[src/rtl/reg_wb_arbiter_if.sv]
// Write-back bundle between the execute-unit requesters / decode and the
// register-file write-port arbiter.
interface reg_wb_arbiter_if #(
   parameter int N_REQ  = 3,
   parameter int DATA_W = 32,
   parameter int ADDR_W = 5
);
   logic [N_REQ-1:0]        ip_req_valid;
   logic [N_REQ*ADDR_W-1:0] ip_req_rd;
   logic [N_REQ*DATA_W-1:0] ip_req_data;
   logic [N_REQ-1:0]        op_req_ready;

   logic                    ip_iss_valid;
   logic                    ip_iss_rd_en;
   logic [ADDR_W-1:0]       ip_iss_rd;
   logic [ADDR_W-1:0]       ip_iss_rs1;
   logic [ADDR_W-1:0]       ip_iss_rs2;
   logic                    op_iss_stall;

   logic                    op_wr_en;
   logic [ADDR_W-1:0]       op_wr_addr;
   logic [DATA_W-1:0]       op_wr_data;
   logic [31:0]             op_busy;

   modport master (
      output ip_req_valid, ip_req_rd, ip_req_data,
      output ip_iss_valid, ip_iss_rd_en, ip_iss_rd, ip_iss_rs1, ip_iss_rs2,
      input  op_req_ready, op_iss_stall, op_wr_en, op_wr_addr, op_wr_data, op_busy
   );

   modport slave (
      input  ip_req_valid, ip_req_rd, ip_req_data,
      input  ip_iss_valid, ip_iss_rd_en, ip_iss_rd, ip_iss_rs1, ip_iss_rs2,
      output op_req_ready, op_iss_stall, op_wr_en, op_wr_addr, op_wr_data, op_busy
   );
endinterface

[src/rtl/reg_wb_arbiter.sv]
// Round-robin arbiter for the single register-file write port, with a busy
// scoreboard of pending destination registers and RAW/WAW issue stall.
module reg_wb_arbiter #(
   parameter int N_REQ  = 3,
   parameter int DATA_W = 32,
   parameter int ADDR_W = 5
) (
   input  logic            ip_clk,
   input  logic            ip_rst,
   reg_wb_arbiter_if.slave wb
);
   localparam int PTR_W = (N_REQ > 1) ? $clog2(N_REQ) : 1;

   logic [PTR_W-1:0]  ptr_q, ptr_d;
   logic [31:0]       busy_q, busy_d;
   logic              wr_en_q, wr_en_d;
   logic [ADDR_W-1:0] wr_addr_q, wr_addr_d;
   logic [DATA_W-1:0] wr_data_q, wr_data_d;

   logic [N_REQ-1:0]  grant;
   logic [PTR_W-1:0]  gnt_idx;
   logic              found;
   logic              hs;
   logic [ADDR_W-1:0] hs_rd;
   logic [DATA_W-1:0] hs_data;
   logic              stall;
   logic              iss_accept;

   // Scan order ptr, ptr+1, ... wraps; slot j is visited at offset k when
   // ptr+k equals j either directly or after one wrap.
   always_comb begin
      grant   = '0;
      gnt_idx = '0;
      found   = 1'b0;
      hs_rd   = '0;
      hs_data = '0;
      for (int k = 0; k < N_REQ; k++) begin
         for (int j = 0; j < N_REQ; j++) begin
            if (!found && wb.ip_req_valid[j] &&
                ((int'(ptr_q) + k == j) || (int'(ptr_q) + k == j + N_REQ))) begin
               found    = 1'b1;
               grant[j] = 1'b1;
               gnt_idx  = PTR_W'(j);
               hs_rd    = wb.ip_req_rd[j*ADDR_W +: ADDR_W];
               hs_data  = wb.ip_req_data[j*DATA_W +: DATA_W];
            end
         end
      end
   end

   assign hs = found & ~ip_rst;

   always_comb begin
      stall = wb.ip_iss_valid &
              (busy_q[wb.ip_iss_rs1] | busy_q[wb.ip_iss_rs2] |
               (wb.ip_iss_rd_en & busy_q[wb.ip_iss_rd]));
      iss_accept = wb.ip_iss_valid & ~stall;
   end

   always_comb begin
      ptr_d     = ptr_q;
      wr_en_d   = 1'b0;
      wr_addr_d = wr_addr_q;
      wr_data_d = wr_data_q;
      busy_d    = busy_q;
      if (hs) begin
         ptr_d     = (gnt_idx == PTR_W'(N_REQ - 1)) ? '0 : gnt_idx + 1'b1;
         wr_en_d   = (hs_rd != '0);
         wr_addr_d = hs_rd;
         wr_data_d = hs_data;
         busy_d[hs_rd] = 1'b0;
      end
      // Set after clear: an issue racing the retiring write owns the register.
      if (iss_accept && wb.ip_iss_rd_en && (wb.ip_iss_rd != '0))
         busy_d[wb.ip_iss_rd] = 1'b1;
      busy_d[0] = 1'b0;
   end

   always_ff @(posedge ip_clk or posedge ip_rst) begin
      if (ip_rst) begin
         ptr_q     <= '0;
         busy_q    <= '0;
         wr_en_q   <= 1'b0;
         wr_addr_q <= '0;
         wr_data_q <= '0;
      end else begin
         ptr_q     <= ptr_d;
         busy_q    <= busy_d;
         wr_en_q   <= wr_en_d;
         wr_addr_q <= wr_addr_d;
         wr_data_q <= wr_data_d;
      end
   end

   assign wb.op_req_ready = ip_rst ? '0 : grant;
   assign wb.op_iss_stall = stall;
   assign wb.op_wr_en     = wr_en_q;
   assign wb.op_wr_addr   = wr_addr_q;
   assign wb.op_wr_data   = wr_data_q;
   assign wb.op_busy      = busy_q;
endmodule
[src/flat_wrapper.sv]
// flat-port wrapper written by rule: the top's interface ports become plain ports
module reg_wb_arbiter_flat 
#(
   parameter int N_REQ  = 3,
   parameter int DATA_W = 32,
   parameter int ADDR_W = 5
)
  (ip_clk, ip_rst, wb_ip_req_valid, wb_ip_req_rd, wb_ip_req_data, wb_ip_iss_valid, wb_ip_iss_rd_en, wb_ip_iss_rd, wb_ip_iss_rs1, wb_ip_iss_rs2, wb_op_req_ready, wb_op_iss_stall, wb_op_wr_en, wb_op_wr_addr, wb_op_wr_data, wb_op_busy);
  reg_wb_arbiter_if #(.N_REQ(N_REQ), .DATA_W(DATA_W), .ADDR_W(ADDR_W)) wb_i ();
  input  logic ip_clk;
  input  logic ip_rst;
  input wire logic [$bits(wb_i.ip_req_valid)-1:0] wb_ip_req_valid;
  input wire logic [$bits(wb_i.ip_req_rd)-1:0] wb_ip_req_rd;
  input wire logic [$bits(wb_i.ip_req_data)-1:0] wb_ip_req_data;
  input wire logic [$bits(wb_i.ip_iss_valid)-1:0] wb_ip_iss_valid;
  input wire logic [$bits(wb_i.ip_iss_rd_en)-1:0] wb_ip_iss_rd_en;
  input wire logic [$bits(wb_i.ip_iss_rd)-1:0] wb_ip_iss_rd;
  input wire logic [$bits(wb_i.ip_iss_rs1)-1:0] wb_ip_iss_rs1;
  input wire logic [$bits(wb_i.ip_iss_rs2)-1:0] wb_ip_iss_rs2;
  output wire logic [$bits(wb_i.op_req_ready)-1:0] wb_op_req_ready;
  output wire logic [$bits(wb_i.op_iss_stall)-1:0] wb_op_iss_stall;
  output wire logic [$bits(wb_i.op_wr_en)-1:0] wb_op_wr_en;
  output wire logic [$bits(wb_i.op_wr_addr)-1:0] wb_op_wr_addr;
  output wire logic [$bits(wb_i.op_wr_data)-1:0] wb_op_wr_data;
  output wire logic [$bits(wb_i.op_busy)-1:0] wb_op_busy;
  assign wb_i.ip_req_valid = wb_ip_req_valid;
  assign wb_i.ip_req_rd = wb_ip_req_rd;
  assign wb_i.ip_req_data = wb_ip_req_data;
  assign wb_i.ip_iss_valid = wb_ip_iss_valid;
  assign wb_i.ip_iss_rd_en = wb_ip_iss_rd_en;
  assign wb_i.ip_iss_rd = wb_ip_iss_rd;
  assign wb_i.ip_iss_rs1 = wb_ip_iss_rs1;
  assign wb_i.ip_iss_rs2 = wb_ip_iss_rs2;
  assign wb_op_req_ready = wb_i.op_req_ready;
  assign wb_op_iss_stall = wb_i.op_iss_stall;
  assign wb_op_wr_en = wb_i.op_wr_en;
  assign wb_op_wr_addr = wb_i.op_wr_addr;
  assign wb_op_wr_data = wb_i.op_wr_data;
  assign wb_op_busy = wb_i.op_busy;
  reg_wb_arbiter #(.N_REQ(N_REQ), .DATA_W(DATA_W), .ADDR_W(ADDR_W)) u_core (.ip_clk(ip_clk), .ip_rst(ip_rst), .wb(wb_i));
endmodule
[config.mk]
export PLATFORM = ihp-sg13g2
export DESIGN_NAME = reg_wb_arbiter_flat
export DESIGN_NICKNAME = d
export VERILOG_FILES = /design/src/rtl/reg_wb_arbiter_if.sv /design/src/rtl/reg_wb_arbiter.sv /design/src/flat_wrapper.sv
export SDC_FILE = /design/constraint.sdc
export NUM_CORES = 1
export LEC_CHECK = 0
export BUFFER_PORTS_ARGS = -buffer_cell sg13g2_buf_2
export CORE_AREA = 18 18 153 156
export DETAILED_ROUTE_END_ITERATION = 10
export DIE_AREA = 0 0 171 174
export PLACE_DENSITY_LB_ADDON = 0.1
export REMOVE_ABC_BUFFERS = 1
export SLEW_MARGIN = 0
export SYNTH_ARGS = -nofsm -noshare
export SYNTH_HDL_FRONTEND = slang
export SYNTH_SLANG_ARGS = --single-unit
[constraint.sdc]
create_clock -name ip_clk -period 4.26 [get_ports ip_clk]
set_input_delay 0.852 -clock ip_clk [delete_from_list [all_inputs] [get_ports ip_clk]]
set_output_delay 0.852 -clock ip_clk [all_outputs]
set_load 0.05 [all_outputs]
==> metrics, run 1 <==
# hold bufs at CTS=0; synthesized flop and latch total=just over 70; Max clock buf depth=2; max-fanout violation count=1; Hold Fails Final Rpt=0; Via density=about 6.5; core area=18300 um2; P_leak=563 nW; Synth area leader=dfrbpq_1; Fmax=about 320 MHz; PwrDens=228 nW/um2; Main synth FF type=dfrbpq_1; CTS tree=built; Starting Density=44.7%; status=finished, violations left; Worst EP required=around 3.4 ns; grt total ovfl=0; Cell Area, Placed=roughly 9800 um2; Die Y=approximately 170 um; final non-filler cell total=723; port bufs=about 200; R2R setup slack=2.20 ns; Layout area overhead=25.5%; Via Count=between 4000 and 5000; TritonRoute pass-1 iters=4; Cell Area, Synth=between 8000 and 9000 um2; failing checks=max-fanout violations; detailed placer's ending HPWL=18.6 mm; Avg Inst Size Synth=between 15 and 20 um2; final instance area=just over 10000 um2; DRC Markers=0; total chip power=about 0.0023 W; Metal4 wire length=~920 um; number of CTS-inserted buffers=17; most common cell after layout, fill and taps aside=buf_2; final clock period utilization by the worst path=73.9%; Yosys cell types=33; H-Tree Depth=4; Max FO, Critical Path=8; Crit-path slowest cell=buf_1; initial DRC count=around 290; WS Path Type=primary input to output pin; I/O pin count=slightly above 200; Final ANT Viol Nets=0; RSZ-0062 raised after global routing=false; Peak VDD IR=between 0.002 and 0.0025 V; fin util=56.2%; Clock Skews=between 0.002 and 0.003 ns; Slew headroom=between 70% and 80%; die width=roughly 170 um; Final GP Congestion=0.621; final setup vio count=0; Min-Delay Path Class=flop to flop; commonest cells after routing, fill and taps aside=buf_2, o21ai_1, dfrbpq_1, buf_1, a22oi_1; Startpoint Class=primary input; Antenna diodes=0; Resize count post-CTS=0; Final Max Tran Viols=0; first-pass GRT wire length=33.9 mm; all-layer global routing usage=around a tenth; TritonCTS Sinks=slightly above 70; register area share after synthesis=approximately 43%; cells after synthesis=between 500 and 600; Wirelength per Cell=~31 um; root buffer cell=buf_4; yosys warns=1; leading post-synthesis cells by cell area=dfrbpq_1, o21ai_1, mux4_1, a22oi_1, a21o_1; Rows=36; # Post-CTS Setup Buffers=0; Post-Route Setup TNS=0 ns; crit end category=output pin; Tap Cells=0; number of global-route vias before repair=around 4700; fin nets=849; Die Footprint=about 30000 um2; Total Routed Length=approximately 23 mm; worst skew pair latency=approximately 0.34 ns; WL Metal2=11.1 mm; maxcap violations=0; WL Metal3=approximately 11 mm; largest net degree at the start of global routing=17; fin crit period=between 3 and 4 ns; CP Cell Sequence=buf_2, buf_1, mux2_1, nand2b_1, nand4_1, mux2_1, nor4_2, o21ai_1, and2_1, buf_2; share of the synthesized area in the top cell type=42.5%; Worst-path clk slew=around 0.03 ns; CP max stage delay=approximately 0.25 ns; Worst-Margin Slew=slightly above 0.6 ns; fillcell total=roughly 1000; share of layout cells above drive strength 1=between 30% and 40%; initial antenna violation count=0; CP arrival=approximately 2.3 ns; Cells after DPL=697
layer usage:
layer   track usage, %  share of wire, %  up-vias
Metal1               -                 -     2339
Metal2            23.9                49     2199
Metal3            17.0                47      147
Metal4           0.373               4.0        4
Metal5               0            0.0088        -
through the flow:
| stage | hold WS [ns] | setup WS (ns) |
|---|---|---|
| after detailed placement | 0.294 | 1.15 |
| after global routing | 0.319 | 1.03 |
| after floorplan | 0.343 | 0.0466 |
| final | 0.300 | 1.11 |
| after CTS | 0.303 | 1.15 |
| after global placement | 0.287 | 1.20 |
flip-flops by register name, summed over array words and instances (netlist names):
register / flops
u_core.wb.op_wr_data: 32
u_core.wb.op_wr_addr: 5
u_core.ptr_q: 2
u_core.wb.op_busy: 31
u_core.wb.op_wr_en: 1
cells by family after synthesis:
group / Yosys count / synth area share (%)
AOI/OAI and AO/OA: 190 / 23.8
other: 1 / 0.0887
muxes: 33 / 10.2
and+or+nand+nor: 144 / 16.3
DFF: 71 / 42.5
buffers and inverters: 64 / 7.05
where the power goes:
part           switching, W  internal [W]
Clock              0.000178      0.000289
Combinational      0.000446      0.000251
Sequential        0.0000979       0.00108
cell type report:
| class | count | area [um2] | area share (%) |
|---|---|---|---|
| Multi-Input combinational cell | 367 | 4120 | 40.1 |
| Sequential cell | 71 | 3480 | 33.9 |
| Timing Repair Buffer | 247 | 2160 | 21.1 |
| Clock buffer | 17 | 392 | 3.82 |
| Inverter | 11 | 61.7 | 0.601 |
| Clock inverter | 9 | 49.0 | 0.477 |
| Tie cell | 1 | 7.26 | 0.0707 |
final timing paths:
kind | start | end | depth (start not counted)
worst min register to register | u_core.wb.op_wr_addr[1]$_DFFE_PP0P_ | u_core.wb.op_wr_addr[1]$_DFFE_PP0P_ | 2
min in group asynchronous | ip_rst | u_core.ptr_q[1]$_DFFE_PP0P_ | 2
worst max register to register | u_core.ptr_q[0]$_DFFE_PP0P_ | u_core.wb.op_wr_data[26]$_DFFE_PP0P_ | 11
worst max-delay path | wb_ip_iss_rd[0] | wb_op_iss_stall | 10
worst min-delay path | u_core.wb.op_wr_addr[1]$_DFFE_PP0P_ | u_core.wb.op_wr_addr[1]$_DFFE_PP0P_ | 2
max in group asynchronous | ip_rst | u_core.wb.op_wr_data[18]$_DFFE_PP0P_ | 5
synth_stat cells, types with 4 or more instances:
cell / count
and3_1: 8
dfrbpq_1: 71
a221oi_1: 5
nand2b_1: 22
a22oi_1: 41
mux2_1: 21
buf_4: 5
nor3_1: 6
mux4_1: 12
nand3b_1: 8
and2_1: 5
nor2_1: 11
a21oi_1: 35
nor2b_1: 11
nand3_1: 9
nand2_1: 40
a21o_1: 32
nand4_1: 9
buf_2: 16
buf_1: 28
buf_8: 4
inv_1: 10
o21ai_1: 76
critical path: cells and delay by family:
family | cells | cell delay (ns)
compound gates | 1 | 0.09
simple gates | 4 | 0.46
mux | 2 | 0.38
buf+inv | 3 | 0.52
Note: power is estimated with default switching activity, not from simulation.
==> run 2, diff against run 1 <==
- clock period: 4.26 -> 3 ns (I/O delays scaled with it)
==> run 2 against run 1 <==
Compared with the run above: the run still ends with max-fanout violations unresolved; first-iteration DRC count rose by 22%; total power rose by 42%; clock skew increased by 0.0010 ns; worst setup slack worse by 0.64 ns; via count fell by 0.15%.
==> metrics, run 2 (synthesis results as in run 1) <==
Seq pwr share=50.2%; max FFs per register=32; Min-Delay Path Class=flop to flop; Post-Route Setup TNS=0 ns; R2R setup slack=around 1.1 ns; status=finished, violations left; Total Routed Length=between 20 and 25 mm; Starting Density=approximately 45%; fin nets=between 800 and 900; Reg2Reg Depth=9; Metal4 wire length=1.21 mm; commonest cells after routing, fill and taps aside=buf_2, o21ai_1, dfrbpq_1, buf_1, a22oi_1; number of global-route vias before repair=about 4800; CTS tree=built; Worst EP required=about 2.4 ns; Max FO, Critical Path=8; Slew headroom=between 80% and 90%; max layer used=Metal5; Via density=6.41; P_leak=about 560 nW; Final ANT Viol Nets=0; # Post-CTS Setup Buffers=0; worst skew pair latency=approximately 0.33 ns; Clock power frac=20.2%; Worst-Margin Slew=0.423 ns; Rows=36; initial DRC count=between 300 and 400; crit end category=output pin; initial antenna violation count=0; CP Cell Sequence=buf_2, buf_1, mux2_1, a22oi_1, o21ai_1, a221oi_1, and4_1, o21ai_1, and2_1, buf_2; H-Tree Depth=4; Cell Area, Placed=~9900 um2; fillcell total=around 1000; fin crit period=between 2 and 3 ns; Fmax=approximately 400 MHz; final setup vio count=0; Hold Crit Start=u_core.wb.op_wr_addr[1]$_DFFE_PP0P_; # hold bufs at CTS=0; TritonCTS Sinks=71; Top delay family on crit path=buffers and inverters; Die Footprint=around 30000 um2; final instance area=approximately 10000 um2; all-layer global routing usage=around 10%; core area=between 15000 and 20000 um2; I/O pin count=207; grt total ovfl=0; Reg area=approximately 3500 um2; Resize count post-CTS=0; port bufs=approximately 210; Peak VDD IR=about 0.0045 V; CP arrival=1.93 ns; Startpoint Class=primary input; RSZ-0062 raised after global routing=false; failing checks=max-fanout violations; hold depth=2; root buffer cell=buf_4; first-pass GRT wire length=34.0 mm; Final GP Congestion=0.611; Worst-path clk slew=0.03 ns; Clock Skews=0.00400 ns; Switch Pwr=slightly above 0.001 W; Die Y=174 um; P_int=0.00230 W; DRC Markers=0; maxcap violations=0; Hold Fails Final Rpt=0; detailed placer's ending HPWL=18.5 mm; largest net degree at the start of global routing=17; Via Count=about 4700; Crit-path slowest cell=and4_1; Tap Cells=0; worst r2r src=u_core.ptr_q[0]$_DFFE_PP0P_; Final Max Tran Viols=0; CP max stage delay=0.24 ns; RR Endpoint=u_core.wb.op_wr_data[26]$_DFFE_PP0P_; number of CTS-inserted buffers=17; Switching Share=30.9%; Wirelength per Cell=~31 um; most common cell after layout, fill and taps aside=buf_2; PwrDens=~320 nW/um2; combinational power share=between 20% and 30%; WL Metal2=between 10 and 15 mm; share of layout cells above drive strength 1=about a third; WS Path Type=primary input to output pin; die width=171 um; WL Metal3=10.9 mm; max-fanout violation count=1; Max clock buf depth=2; WHS Endpoint=u_core.wb.op_wr_addr[1]$_DFFE_PP0P_; final clock period utilization by the worst path=between 80% and 90%; CP bufs+invs=3; TritonRoute pass-1 iters=4; Multi-input gate area=4120 um2; Layout area overhead=26.2%; Antenna diodes=0
[run 2: cell count changes in the layout (fill, tap and decap cells not counted)]
cell   change
buf_1      +6
buf_2      +1
[run 2: layer usage]
metal | track usage (%) | vias up
Metal5 | 0 | -
Metal4 | 0.895 | 4
Metal3 | 17.2 | 157
Metal2 | 23.2 | 2173
Metal1 | - | 2348
[run 2: worst register-to-register path, stage delays in order (launching register included)]
cell	delay (ns)
dfrbpq_1	0.22
nor2b_1	0.10
a221oi_1	0.37
buf_1	0.23
buf_1	0.16
buf_1	0.20
buf_1	0.21
nand2_1	0.09
a21oi_1	0.09
a21o_1	0.09
[run 2: stage by stage]
step	hold WS [ns]	utilization (%)	setup slack, ns	instances	total power (W)
4_1_cts	0.305	56.4	0.486	730	0.00335
5_1_grt	0.318	56.4	0.384	730	0.00348
3_3_place_gp	0.284	54.0	0.538	704	0.00266
3_5_place_dp	0.291	54.0	0.492	704	0.00268
6_report	0.295	56.4	0.473	730	0.00334
2_1_floorplan	0.343	-	-0.961	450	0.00230
[run 2: power by group through the flow]
stage	clock, W	combinational [W]	sequential (W)
3_3_place_gp	0	0.000978	0.00169
5_1_grt	0.000729	0.00105	0.00170
2_1_floorplan	0	0.000357	0.00194
6_report	0.000673	0.000988	0.00168
3_5_place_dp	0	0.000987	0.00169
4_1_cts	0.000687	0.000989	0.00168
[run 2: area by class of cell]
class	instances	share of cell area, %
multi-input cells	367	39.9
flip-flops and latches	71	33.7
inverters	11	0.598
repair buffers	254	21.5
clock inverters	9	0.475
tie cells	1	0.0703
clock buffers	17	3.80
[run 2: how the worst max path moves through the flow]
stage	start	endpoint	slack [ns]	cells past startpoint
CTS	wb_ip_iss_rs2[0]	wb_op_iss_stall	0.49	10
floorplan	ip_rst	u_core.wb.op_busy[18]$_DFF_PP0_	-0.96	6
global placement	wb_ip_iss_rd[0]	wb_op_iss_stall	0.54	10
finish	wb_ip_iss_rs2[0]	wb_op_iss_stall	0.47	10
global route	wb_ip_iss_rs2[0]	wb_op_iss_stall	0.38	10
detailed placement	wb_ip_iss_rs2[0]	wb_op_iss_stall	0.49	10
==> run 3, diff against run 2 <==
- clock period: 3 -> 2.3 ns (I/O delays scaled with it)
==> run 3 against run 2 <==
Compared with the run above: clock power rose by 33%; sequential cell count did not move; wire length rose by 2.2%; the run still ends with max-fanout violations unresolved; critical path depth did not move; non-clock buffer count rose by 8; count of clock-buffer cells in the layout did not move; worst setup slack got worse by 0.31 ns; first-iteration DRC count fell by 9.9%.
==> metrics, run 3 (synthesis results as in run 1) <==
worst skew pair latency=between 0.3 and 0.4 ns; Slew headroom=between 80% and 90%; Post-Route Setup TNS=0 ns; grt Metal3 use=~17%; combinational power share=between 20 and 30%; final setup vio count=0; port bufs=~200; Total Routed Length=around 23 mm; first-pass GRT wire length=roughly 35 mm; fin nets=approximately 860; # hold bufs at CTS=0; P_int=about 0.003 W; P_leak=~550 nW; I/O pin count=just over 200; Max FO, Critical Path=8; grt total ovfl=0; status=finished, violations left; RSZ-0062 raised after global routing=false; initial antenna violation count=0; Worst EP required=1.84 ns; Via Count=between 4000 and 5000; Peak VDD IR=roughly 0.0042 V; largest net degree at the start of global routing=17; DRC Markers=0; all-layer global routing usage=between 10% and 20%; initial DRC count=320; share of layout cells above drive strength 1=31.7%; Tap Cells=0; fin crit period=2.13 ns; # Post-CTS Setup Buffers=0; Metal2 Usage GRT=~25%; failing checks=max-fanout violations; WS Path Type=primary input to output pin; Clock Skews=0.00547 ns; commonest cells after routing, fill and taps aside=buf_2, o21ai_1, dfrbpq_1, buf_1, a22oi_1; Wirelength per Cell=roughly 32 um; TritonCTS Sinks=71; max FFs per register=32; TritonRoute pass-1 iters=5; grt Metal4 use=less than 1%; Worst-path clk slew=0.04 ns; max-fanout violation count=1; Fmax=469 MHz; CP arrival=1.67 ns; Resize count post-CTS=0; CTS tree=built; Die Y=approximately 170 um; Rows=36; Startpoint Class=primary input; GRT busiest layer=Metal2; Starting Density=44.7%; Final Max Tran Viols=0; Max clock buf depth=2; maxcap violations=0; number of CTS-inserted buffers=17; most common cell after layout, fill and taps aside=buf_2; Layout area overhead=27.0%; core area=~18000 um2; fin util=approximately 57%; number of global-route vias before repair=4923; Die Footprint=roughly 30000 um2; PwrDens=between 400 and 500 nW/um2; Min-Delay Path Class=flop to flop; Hold Fails Final Rpt=0; final clock period utilization by the worst path=about 90%; H-Tree Depth=4; root buffer cell=buf_4; die width=approximately 170 um; detailed placer's ending HPWL=18.9 mm; Antenna diodes=0; Worst-Margin Slew=roughly 0.47 ns; Switching Share=around 31%; Final ANT Viol Nets=0; Final GP Congestion=slightly above 0.6; fillcell total=about 1100; Via density=6.44; crit end category=output pin; Seq pwr share=49.8%; Switch Pwr=0.00137 W; Clock power frac=20.5%
[run 3: cell types whose count changed in the layout (fill, tap and decap cells not counted), sizes merged]
cell / delta
buf: +8
[run 3: path summary, 6_finish.rpt]
path,startpoint,endpoint,slack (ns),depth (start not counted)
setup / recovery,wb_ip_iss_rd[0],wb_op_iss_stall,0.17,10
hold / removal,u_core.wb.op_wr_addr[1]$_DFFE_PP0P_,u_core.wb.op_wr_addr[1]$_DFFE_PP0P_,0.30,2
setup reg to reg,u_core.ptr_q[0]$_DFFE_PP0P_,u_core.wb.op_busy[23]$_DFF_PP0_,0.51,7
hold reg to reg,u_core.wb.op_wr_addr[1]$_DFFE_PP0P_,u_core.wb.op_wr_addr[1]$_DFFE_PP0P_,0.30,2
max in group asynchronous,ip_rst,u_core.wb.op_wr_data[9]$_DFFE_PP0P_,0.94,6
min in group asynchronous,ip_rst,u_core.wb.op_wr_data[30]$_DFFE_PP0P_,0.45,2
[run 3: final cells by class]
type | count | area (um2) | share of cell area, %
Sequential cell | 71 | 3480 | 33.5
Inverter | 11 | 61.7 | 0.594
Clock buffer | 17 | 392 | 3.77
Multi-Input combinational cell | 367 | 4120 | 39.6
Tie cell | 1 | 7.26 | 0.0698
Timing Repair Buffer | 262 | 2280 | 22.0
Clock inverter | 9 | 49.0 | 0.471
[run 3: critical path: stages]
cell and delay [ns]:
buf_2 0.13, buf_4 0.16, mux2_1 0.17, nand3b_1 0.05, nand4_1 0.13, mux2_1 0.15, nor4_2 0.11, o21ai_1 0.08
and2_1 0.09, buf_2 0.14
[run 3: power by group through the flow]
stage | Clock [W] | Sequential [W] | Combinational, W
floorplan | 0 | 0.00254 | 0.000465
global placement | 0 | 0.00219 | 0.00128
detailed placement | 0 | 0.00219 | 0.00130
CTS | 0.000912 | 0.00218 | 0.00130
global route | 0.000972 | 0.00221 | 0.00139
finish | 0.000897 | 0.00218 | 0.00130
[run 3: metrics by stage]
stage	hold WS (ns)	cells	area, um2	power [W]	setup WS [ns]
2_1_floorplan	0.343	450	7670	0.00300	-1.52
6_report	0.299	738	10400	0.00438	0.167
3_3_place_gp	0.285	712	9950	0.00348	0.177
5_1_grt	0.317	738	10400	0.00457	0.0965
3_5_place_dp	0.296	712	9950	0.00349	0.106
4_1_cts	0.307	738	10400	0.00440	0.182
[run 3: layer usage]
metal / part of all wire [%] / wire length (um)
Metal5: 0 / 0
Metal4: 5.2 / 1210
Metal3: 46 / 10900
Metal2: 48 / 11300
